--- src/rtl/paralelo_serial_param.sv ---
// Parallel-to-serial converter with a one-word valid/ready holding buffer,
// a fixed word grid and a run of SYNC_WORDS idle words after every reset.
module paralelo_serial_param #(
  parameter int               WIDTH      = 8,
  parameter logic [WIDTH-1:0] IDLE_WORD  = 'hBC,
  parameter bit               MSB_FIRST  = 1'b1,
  parameter int               SYNC_WORDS = 4
) (
  input  logic             clk_32f,
  input  logic             reset,
  input  logic [WIDTH-1:0] data_in,
  input  logic             valid_in,
  output logic             ready_out,
  output logic             data_paralelo_serial,
  output logic             word_start,
  output logic             idle_out,
  output logic             sync_done
);

  localparam int CW = $clog2(WIDTH);
  localparam int SW = (SYNC_WORDS > 0) ? $clog2(SYNC_WORDS + 1) : 1;

  typedef enum logic {SYNC, RUN} state_t;

  state_t           state_q, state_d;
  logic [CW-1:0]    cnt_q, cnt_d;
  logic [SW-1:0]    sync_cnt_q, sync_cnt_d;
  logic [WIDTH-1:0] word_q, word_d;
  logic [WIDTH-1:0] hold_q, hold_d;
  logic             hold_full_q, hold_full_d;
  logic             bit_q, bit_d;
  logic             ws_q, ws_d;
  logic             idle_q, idle_d;
  logic             boundary, run_now, xfer;
  logic [CW-1:0]    idx;
  logic [WIDTH-1:0] word_sel;

  // cnt_q holds the index of the bit the next edge emits; 0 means a new word starts.
  assign boundary  = (cnt_q == '0);
  assign ready_out = !hold_full_q && !reset;
  assign xfer      = valid_in && ready_out;

  always_comb begin
    state_d     = state_q;
    cnt_d       = (cnt_q == CW'(WIDTH - 1)) ? '0 : cnt_q + CW'(1);
    sync_cnt_d  = sync_cnt_q;
    word_d      = word_q;
    hold_d      = hold_q;
    hold_full_d = hold_full_q;
    ws_d        = boundary;
    idle_d      = idle_q;
    word_sel    = word_q;
    run_now     = 1'b0;

    if (boundary) begin
      run_now = (state_q == RUN) || (sync_cnt_q == SW'(SYNC_WORDS));
      if (run_now) state_d = RUN;
      else         sync_cnt_d = sync_cnt_q + SW'(1);
      if (run_now && hold_full_q) begin
        word_sel    = hold_q;
        hold_full_d = 1'b0;
        idle_d      = 1'b0;
      end else begin
        word_sel = IDLE_WORD;
        idle_d   = 1'b1;
      end
      word_d = word_sel;
    end

    // ready_out implies an empty buffer, so this never collides with the drain above.
    if (xfer) begin
      hold_d      = data_in;
      hold_full_d = 1'b1;
    end

    idx   = MSB_FIRST ? (CW'(WIDTH - 1) - cnt_q) : cnt_q;
    bit_d = word_sel[idx];
  end

  always_ff @(posedge clk_32f) begin
    if (reset) begin
      state_q     <= SYNC;
      cnt_q       <= '0;
      sync_cnt_q  <= '0;
      word_q      <= '0;
      hold_q      <= '0;
      hold_full_q <= 1'b0;
      bit_q       <= 1'b0;
      ws_q        <= 1'b0;
      idle_q      <= 1'b0;
    end else begin
      state_q     <= state_d;
      cnt_q       <= cnt_d;
      sync_cnt_q  <= sync_cnt_d;
      word_q      <= word_d;
      hold_q      <= hold_d;
      hold_full_q <= hold_full_d;
      bit_q       <= bit_d;
      ws_q        <= ws_d;
      idle_q      <= idle_d;
    end
  end

  assign data_paralelo_serial = bit_q;
  assign word_start           = ws_q;
  assign idle_out             = idle_q;
  assign sync_done            = (state_q == RUN);

endmodule

--- config.mk ---
export PLATFORM = ihp-sg13g2
export DESIGN_NAME = paralelo_serial_param
export DESIGN_NICKNAME = d
export VERILOG_FILES = /design/src/rtl/paralelo_serial_param.sv
export SDC_FILE = /design/constraint.sdc
export NUM_CORES = 1
export LEC_CHECK = 0
export BUFFER_PORTS_ARGS = -buffer_cell sg13g2_buf_2
export CORE_MARGIN = 17
export CORE_UTILIZATION = 44
export CTS_CLUSTER_DIAMETER = 30
export DETAILED_ROUTE_END_ITERATION = 8
export PLACE_DENSITY = 0.64
export REMOVE_ABC_BUFFERS = 1
export SKIP_CTS_REPAIR_TIMING = 1
export SLEW_MARGIN = 20
export SYNTH_ARGS = -nofsm -noshare
export SYNTH_HDL_FRONTEND = slang
export SYNTH_SLANG_ARGS = --single-unit
export TNS_END_PERCENT = 50
--- constraint.sdc ---
create_clock -name clk_32f -period 1.3 [get_ports clk_32f]
set_input_delay 0.065 -clock clk_32f [delete_from_list [all_inputs] [get_ports clk_32f]]
set_output_delay 0.065 -clock clk_32f [all_outputs]
set_load 0.02 [all_outputs]
Word-level counts from Yosys, hierarchy flattened

Cells that the tools add are included.

Output and inout port bits: 5
Register bits after elaboration: 27
Logic and storage cells: 37
Input port bits: 11

Muxes and demuxes: 8
Bitwise operators: 1
Eq/ne operators: 2
Magnitude comparators: 1
Add/sub/neg operators: 3
Reduce and logical (&&, ||, !) cells: 13

Operators with widths:

| kind                                                                          | count |
|---|---|
| 8-bit 2-to-1 mux                                                              | 2 |
| 3-bit by 1-bit adder with 3-bit output (second input constant)                | 2 |
| 3-bit == test (second input constant)                                         | 2 |
| 2-bit AND reduction                                                           | 3 |
| 1-bit 2-to-1 mux                                                              | 5 |
| 3-bit by 4-bit less-than comparator with 1-bit output (second input constant) | 1 |
| 2-bit nonzero test                                                            | 2 |
| 1-bit binary-select mux with 3-bit select                                     | 1 |
| 1-bit logical AND                                                             | 3 |
| 3-bit logical NOT                                                             | 1 |
| 3-bit subtractor (first input constant)                                       | 1 |
| 1-bit logical NOT                                                             | 2 |
| 2-bit OR reduction                                                            | 1 |
| 1-bit logical OR                                                              | 1 |
| 1-bit inverter                                                                | 1 |

Logic depth before layout (Yosys ltp)

Gate-level depths: netlist (run 1).

Depth after elaboration: 7
Gate-level depth with buffers: 6
Mapped depth without buffers: 4

Worst setup path before layout (run 1)

Ideal clock, no wire load.

Path kind: register to register
Start: reg state_q, in the netlist sync_done
End: reg sync_cnt_q[2]
Data arrival time: 699 ps
Required time: 1178 ps
Stages on the path, launching flop included: 5
Path buffers: 0
Setup slack: 479 ps
Cells stage by stage: dfrbpq_1 > nor4_2 > nand3_1 > xor2_1 > nor2_1

Cells in the longest elaborated chain, start to end: 3

RTL lines:

| what                                 | line | text |
|---|---|---|
| start: declaration                   | 25   | `state_t state_q, state_d;` |
| start signal: assignment             | 92   | `state_q <= state_d;` |
| 1-bit logical OR                     | 56   | `run_now = (state_q == RUN) \|\| (sync_cnt_q == SW'(SYNC_WORDS));` |
| 1-bit inverter (no source line)      | --   |  |
| 2-bit AND reduction (no source line) | --   |  |
| end signal: assignment               | 94   | `sync_cnt_q <= sync_cnt_d;` |
| end: declaration                     | 27   | `logic [SW-1:0] sync_cnt_q, sync_cnt_d;` |

No other way between the ends.
A chain may end at the register's enable or synchronous reset.

Worst setup path after layout (run 1)

Start: reg cnt_q[1]
End: reg idle_q, in the netlist idle_out

Cells in the longest elaborated chain, start to end: 1

RTL lines:

| what                     | line | text |
|---|---|---|
| start: declaration       | 26   | `logic [CW-1:0] cnt_q, cnt_d;` |
| start signal: assignment | 93   | `cnt_q <= cnt_d;` |
| 3-bit logical NOT        | 39   | `assign boundary = (cnt_q == '0);` |
| end signal: assignment   | 100  | `idle_q <= idle_d;` |
| end: declaration         | 33   | `logic idle_q, idle_d;` |

No other way between the ends.

==> results.ini, run 1 <==
[yosys]
synth_comb_area_leader = simple AND/OR/NAND/NOR gates
netlist_area_um2 = 2230
synthSimpleGateAreaFrac_pct = 25.7
synth_cells = 123
muxShareOfSynthArea_pct = 4.16
yosys_most_used_dff = dfrbpq_1
ys_types = 23
avgSynthCellArea_um2 = 18.1
ys_seq_area_share_pct = 57.2
ys_ff_latch = 26
synth_top_area_share_pct = 57.2
yosys.area.top_type = dfrbpq_1
synth_xor_area_share_pct = 2.61
yosys-top-cells-area = dfrbpq_1 (57%), nand2_1 (6.8%), a21oi_1 (5.7%), nor2_1 (5.2%), nor3_1 (4.5%)
synth_compound_gate_area_share_pct = 6.28
synth-warning-count = 1

[timing]
hold_viol = 0
post-route-period-util_pct = 77.4
worst_pin_slew_ns = 0.345
slew_headroom_pct = 86.3
skew_ns = 0.00287
finalSetupViolCount = 0
rsz0062_at_grt = no
fin_crit_ns = 1.01
drv_fanout = 0
drv_slew = 0
max_freq_ghz = 0.994
fin_tns_setup_ns = 0

[layout]
area_growth_pct = 16.2
antenna_cells = 0
fin_util_pct = 53.9
n_fill_cell = 263
final_nets = 181
drive_above_1_share_pct = 13.5

[clock_network]
cts_tree = done
cts-htree-levels = 2
cts_buffers = 5
clock_latency_ns = 0.20
cts_root_buf = buf_4
clkSinkCount = 26
cts.clk_slew.worst_paths_ns = 0.05
clock_path_buffers = 2

[drt]
vias_per_cell = 5.24
vias = 891
drc = 0
dr_wl_metal4_um = 23
metal2_length_um = 1700
first_pass_iters = 4
ant_nets = 0
route.metal3.wl_um = 1530
finalWirelength_um = 3250
wl_per_cell_um = 19.1
drt_iter0_markers = 39

[min_path]
min_path_type = in -> reg

[setup_path]
cp-end-kind = flop
cp_slowest_cell = dfrbpq_1
path_delay_family = simple AND/OR/NAND/NOR gates
cp.required_ns = 1.36
critical_path_class = reg -> reg
cpPeakStageDelay_ns = 0.30
start_kind = flop
worstPathArrival_ns = 1.07
worstPathMaxFanout = 8
critPathBufInv = 1
cp_cell_sequence = or3_2 > buf_1 > nor2_1 > nor3_1

[global_routing]
grt_max_degree = 9
grt_pass1_wl_um = 5550
grt_usage_pct = 4.65
grt_pass1_vias = 974
gr-total-overflow = 0
antenna_found_initial = 0

[power]
leakagePower_nw = 150
power.density_nw_per_um2 = 634
ir_drop_v = 0.00576

[floorplanning]
ios = 16
core_um2 = 4800
start_util_pct = 46.4
die_h_um = 105
dieWidth_um = 105
num_tap_cells = 0
die_area_um2 = 11100
placementRows = 18

[place]
gp_congestion = 0.476
io_buffers = 15
dp_hpwl_um = 2480

[outcome]
status = completed

[flow_run]
cap_violations = 0

==> report_power, final <==
part / total (mW) / internal, mW / switching [mW]
logic: 0.147 / 0.0672 / 0.0796
clock network: 0.317 / 0.147 / 0.170
registers: 1.18 / 1.15 / 0.0289
total: 1.64 / 1.36 / 0.279
==> cells by family (layout without fill, tap and decap cells) <==
family	Yosys count	count (layout)
compound gates	15	15
xor+xnor	4	4
buf+inv	6	28
flops	26	26
mux	4	4
other cells	1	26
simple gates	67	67
==> state kept, by name, summed over array words and instances (netlist names) <==
signal                count
hold_q                    8
word_q                    7
cnt_q                     3
sync_cnt_q                3
data_paralelo_serial      1
hold_full_q               1
idle_out                  1
sync_done                 1
word_start                1
==> cell usage after synthesis, types with 2 or more instances <==
| cell type | instances |
|---|---|
| mux2_1 | 3 |
| nand3_1 | 4 |
| nor2b_1 | 3 |
| nand2b_1 | 4 |
| xor2_1 | 3 |
| dfrbpq_1 | 26 |
| a21oi_1 | 14 |
| nor3_1 | 11 |
| nand2_1 | 21 |
| buf_8 | 2 |
| buf_1 | 3 |
| nor2_1 | 16 |
| and2_1 | 3 |
==> worst min-delay path: cells and delay by family <==
kind	cells	cell delay (ns)
buffers and inverters	1	0.06
AOI/OAI and AO/OA	1	0.05
and+or+nand+nor	1	0.03
==> final timing paths <==
| path | end | slack (ns) | startpoint | depth (start not counted) |
|---|---|---|---|---|
| max reg2reg | idle_out | 0.29 | cnt_q[1] | 4 |
| min | hold_q[6] | 0.03 | data_in[6] | 3 |
| max | idle_out | 0.29 | cnt_q[1] | 4 |
| min reg2reg | cnt_q[0] | 0.30 | cnt_q[0] | 1 |
==> per-stage QoR <==
stage	instance area, um2	hold WS [ns]	std cells	total power, mW	setup WS [ns]
6_report	2590	0.0333	170	1.64	0.294
5_1_grt	2590	0.0185	170	1.71	0.195
3_3_place_gp	2500	0.237	163	1.33	0.361
4_1_cts	2590	0.0245	170	1.65	0.293
3_5_place_dp	2500	0.238	163	1.34	0.309
2_1_floorplan	2320	0.118	142	1.28	0.455
==> area by class of cell <==
type	instances	area, um2	area share (%)
Multi-Input combinational cell	90	862	33.3
Clock buffer	5	72.6	2.81
Clock inverter	2	10.9	0.421
Tie cell	26	189	7.29
Sequential cell	26	1270	49.2
Timing Repair Buffer	21	180	6.94
==> cell usage in the layout, fill, tap and decap left out, drive strengths merged <==
master   n
mux4     1
nand3b   1
a21o     1
buf     26
mux2     3
nand2   21
nand3    4
xor2     3
a21oi   14
nor4     2
or3      1
tiehi   26
inv      2
nor3    12
and2     3
dfrbpq  26
nand2b   4
nor2    16
xnor2    1
nor2b    3
==> layer usage <==
layer	vias to the layer above	track usage, %	share of wire [%]
Metal1	499	-	-
Metal5	-	0	0
Metal2	388	11.0	52
Metal4	0	0	0.71
Metal3	4	7.98	47
Power figures use the tool's default switching activity.
==> run 2: changes to the inputs <==
==> constraint.sdc (replaced) <==
create_clock -name clk_32f -period 1 [get_ports clk_32f]
set_input_delay 0.05 -clock clk_32f [delete_from_list [all_inputs] [get_ports clk_32f]]
set_output_delay 0.05 -clock clk_32f [all_outputs]
set_load 0.02 [all_outputs]
==> run 2 against run 1 <==
Effect of this change:
- via count grew 5.5%
- setup slack lost 0.23 ns
- core utilization grew 1.8 points
==> results.ini, run 2 (same netlist as run 1, synthesis figures left out) <==
[outcome]
status = completed

[global_routing]
use_metal4_pct = 0
metal3_usage_pct = 7.91
busiest_layer = Metal2
grt_max_degree = 9
grt_usage_pct = 4.85
grtUsagemetal2_pct = 12.0
grt_pass1_vias = 975
antenna_found_initial = 0
gr-total-overflow = 0
grt_pass1_wl_um = 5840

[layout]
drive_above_1_share_pct = 16.9
antenna_cells = 0
layout_commonest_cell = tiehi
regMostFlops = hold_q
largestRegisters = hold_q (8), word_q (7)
final_cell_mix = tiehi (26), dfrbpq_1 (23), nand2_1 (21)
final_nets = 189
largest_reg_flops = 8
stdcell_count = 178
area_growth_pct = 20.0

[drt]
drc = 0
drt_iter0_markers = 26
ant_nets = 0
first_pass_iters = 4
vias_per_cell = 5.28
finalWirelength_um = 3480
wl_per_cell_um = 19.6
vias = 940

[power]
ir_drop_v = 0.00917
power_frac_clock_pct = 19.0
leakagePower_nw = 143
p_int_mw = 1.79
power.density_nw_per_um2 = 807
p_sw_mw = 0.367
pwr-share-seq_pct = 71.0
p_comb_share_pct = 10.1
switching_share_pct = 17.0

[place]
gp_congestion = 0.476
io_buffers = 15
post-place-ws_ns = 0.0239
dp_cells = 166
dp_hpwl_um = 2710

[min_path]
hold_start = data_in[5]
min_path_type = in -> reg
holdPathStages = 3

[setup_path]
worstRegToRegCells = 5
start_kind = flop
cp.required_ns = 1.07
cp-startpoint = cnt_q[0]
worstPathMaxFanout = 4
worstPathArrival_ns = 1.01
rr_startpoint = cnt_q[0]
cp-end-kind = flop
critical_path_class = reg -> reg

[clock_network]
cts.clk_slew.worst_paths_ns = 0.05
clkSinkCount = 26
clock_latency_ns = 0.19
cts_root_buf = buf_4
cts-htree-levels = 2
clock_path_buffers = 2
cts_tree = done
cts_buffers = 5

[timing]
finalSetupViolCount = 0
fin_ws_ns = 0.0659
rsz0062_at_grt = yes
fin_crit_ns = 0.934
drv_slew = 0
slew_headroom_pct = 91.7
skew_ns = 0.00145
fin_tns_setup_ns = 0
post-route-period-util_pct = 93.4
max_freq_ghz = 1.07
drv_fanout = 0
hold_viol = 0
worst_pin_slew_ns = 0.209
whs_ns = 0.0174

[floorplanning]
ios = 16
placementRows = 18
dieWidth_um = 105
core_um2 = 4800
num_tap_cells = 0
die_h_um = 105
die_area_um2 = 11100
start_util_pct = 46.4

[flow_run]
cap_violations = 0

## run 2: cell types whose count changed in the layout (fill, tap and decap cells not counted), sizes merged
cell  previous run  this run
buf             26        34
## run 2: per-stage QoR
step	area, um2	total power [mW]	util [%]
floorplan	2320	1.66	-
global placement	2530	1.74	52.6
detailed placement	2530	1.74	52.6
CTS	2610	2.15	54.4
global route	2670	2.25	55.7
finish	2670	2.16	55.7
## run 2: power by group through the flow
stage                     combinational [mW]  sequential [mW]  clock (mW)
final                                  0.218             1.53       0.409
after global routing                   0.246             1.54       0.463
after CTS                              0.195             1.53       0.425
after detailed placement               0.194             1.55           0
after global placement                 0.188             1.55           0
after floorplan                        0.116             1.55           0
## run 2: final cells by class
cell class	instances	area, um2
multi-input cells	90	864
repair buffers	29	258
flip-flops and latches	26	1280
clock inverters	2	10.9
tie cells	26	189
fillers	272	2130
clock buffers	5	72.6
## run 2: worst paths after layout
path,slack (ns),endpoint
setup reg to reg,0.07,sync_cnt_q[2]
setup / recovery,0.07,sync_cnt_q[2]
hold reg to reg,0.30,hold_q[4]
hold / removal,0.02,hold_q[5]
## run 2: layer usage
| metal | wire length, um | vias up |
|---|---|---|
| Metal5 | 0 | - |
| Metal4 | 48 | 0 |
| Metal3 | 1580 | 11 |
| Metal2 | 1860 | 408 |
| Metal1 | - | 521 |
## run 2: worst max-delay path: stages, from the launching register on
cell,delay [ns]
dfrbpq_2,0.20
buf_2,0.08
nor4_2,0.21
nand3_1,0.14
xor2_1,0.12
nor2_1,0.06
==> run 3: changes to the inputs <==
==> constraint.sdc (replaced) <==
create_clock -name clk_32f -period 0.9 [get_ports clk_32f]
set_input_delay 0.045 -clock clk_32f [delete_from_list [all_inputs] [get_ports clk_32f]]
set_output_delay 0.045 -clock clk_32f [all_outputs]
set_load 0.02 [all_outputs]
==> run 3 against run 2 <==
Effect of this change:
- setup slack lost 0.031 ns
- worst hold slack about the same
- total power grew 12%
- maximum frequency up 8.0%
- non-clock buffer count increased by 3
- largest cell class unchanged
==> results.ini, run 3 (same netlist as run 1, synthesis figures left out) <==
[outcome]
status = completed

[setup_path]
worstPathArrival_ns = 0.95
cp-end-kind = flop
rr_endpoint = data_paralelo_serial
rrSetupSlack_ns = 0.03
critical_path_class = reg -> reg
start_kind = flop
worstRegToRegCells = 4
cp.required_ns = 0.99
rr_startpoint = cnt_q[0]
worstPathMaxFanout = 7

[drt]
wl_per_cell_um = 19.3
ant_nets = 0
first_pass_iters = 4
metal2_length_um = 1840
route.metal3.wl_um = 1530
drc = 0
drt_iter0_markers = 31
finalWirelength_um = 3490
dr_wl_metal4_um = 74
vias_per_cell = 5.20
vias = 942

[timing]
drv_fanout = 0
skew_ns = 0.00397
hold_viol = 0
finalSetupViolCount = 0
worst_pin_slew_ns = 0.225
fin_ws_ns = 0.0349
drv_slew = 0
post-route-period-util_pct = 96.1
fin_tns_setup_ns = 0
max_freq_ghz = 1.16
whs_ns = 0.0169
fin_crit_ns = 0.865
slew_headroom_pct = 91.0

[power]
ir_drop_v = 0.00696
power.density_nw_per_um2 = 891
fin_total_pwr_mw = 2.42
leakagePower_nw = 139

[layout]
antenna_cells = 0
largest_reg_flops = 8
largestRegisters = hold_q (8), word_q (7)
regMostFlops = hold_q
drive_above_1_share_pct = 18.2
stdcell_count = 181
final_nets = 192
layout_commonest_cell = tiehi
area_growth_pct = 21.8
final_cell_mix = tiehi (26), dfrbpq_1 (22), nand2_1 (21)

[clock_network]
cts-htree-levels = 2
cts_tree = done
clock_path_buffers = 2
cts.clk_slew.worst_paths_ns = 0.05
clock_latency_ns = 0.19
cts_buffers = 5
cts_root_buf = buf_4
clkSinkCount = 26

[floorplanning]
placementRows = 18
die_area_um2 = 11100
num_tap_cells = 0
core_um2 = 4800
die_h_um = 105
start_util_pct = 46.4
ios = 16
dieWidth_um = 105

[global_routing]
antenna_found_initial = 0
grt_pass1_vias = 975
gr-total-overflow = 0
grt_pass1_wl_um = 5700
grt_usage_pct = 4.78
grt_max_degree = 9

[place]
dp_hpwl_um = 2680
post-place-ws_ns = -0.0799
gp_congestion = 0.478
dp_cells = 168
io_buffers = 15

[min_path]
hold_start = data_in[2]
min_path_type = in -> reg
holdPathStages = 3
hold_end = hold_q[2]

[flow_run]
cap_violations = 0

-- run 3: area by class of cell --
cell class              instances  area (um2)
flip-flops and latches         26        1280
tie cells                      26         189
clock buffers                   5        72.6
multi-input cells              90         873
fillers                       284        2090
repair buffers                 32         285
clock inverters                 2        10.9
-- run 3: stage by stage --
stage | area, um2 | utilization (%)
floorplan | 2320 | -
global placement | 2550 | 53.1
detailed placement | 2550 | 53.1
CTS | 2630 | 54.8
global route | 2710 | 56.5
finish | 2710 | 56.5
-- run 3: worst max path at each step --
stage / from / end / slack (ns) / cells past startpoint
3_3_place_gp: cnt_q[2] / word_q[6] / -0.01 / 4
4_1_cts: cnt_q[2] / word_q[6] / -0.1 / 4
3_5_place_dp: cnt_q[2] / word_q[6] / -0.08 / 4
5_1_grt: cnt_q[2] / word_q[6] / -0.0003 / 5
6_report: cnt_q[0] / data_paralelo_serial / 0.03 / 4
2_1_floorplan: cnt_q[0] / data_paralelo_serial / 0.06 / 3
-- run 3: routing by layer --
layer	part of all wire (%)	track usage, %
Metal3	44	7.91
Metal5	1.2	0
Metal2	53	11.3
Metal4	2.1	0.356
-- run 3: report_power, final --
group | switching (mW) | internal, mW
sequential | 0.0383 | 1.66
clock | 0.249 | 0.212
combinational | 0.130 | 0.126
total | 0.417 | 2.00
-- run 3: critical path, cell delays in order (launching register included) --
cell and delay (ns):
dfrbpq_2 0.23, buf_1 0.11, mux2_1 0.17, mux4_1 0.19
and2_1 0.07
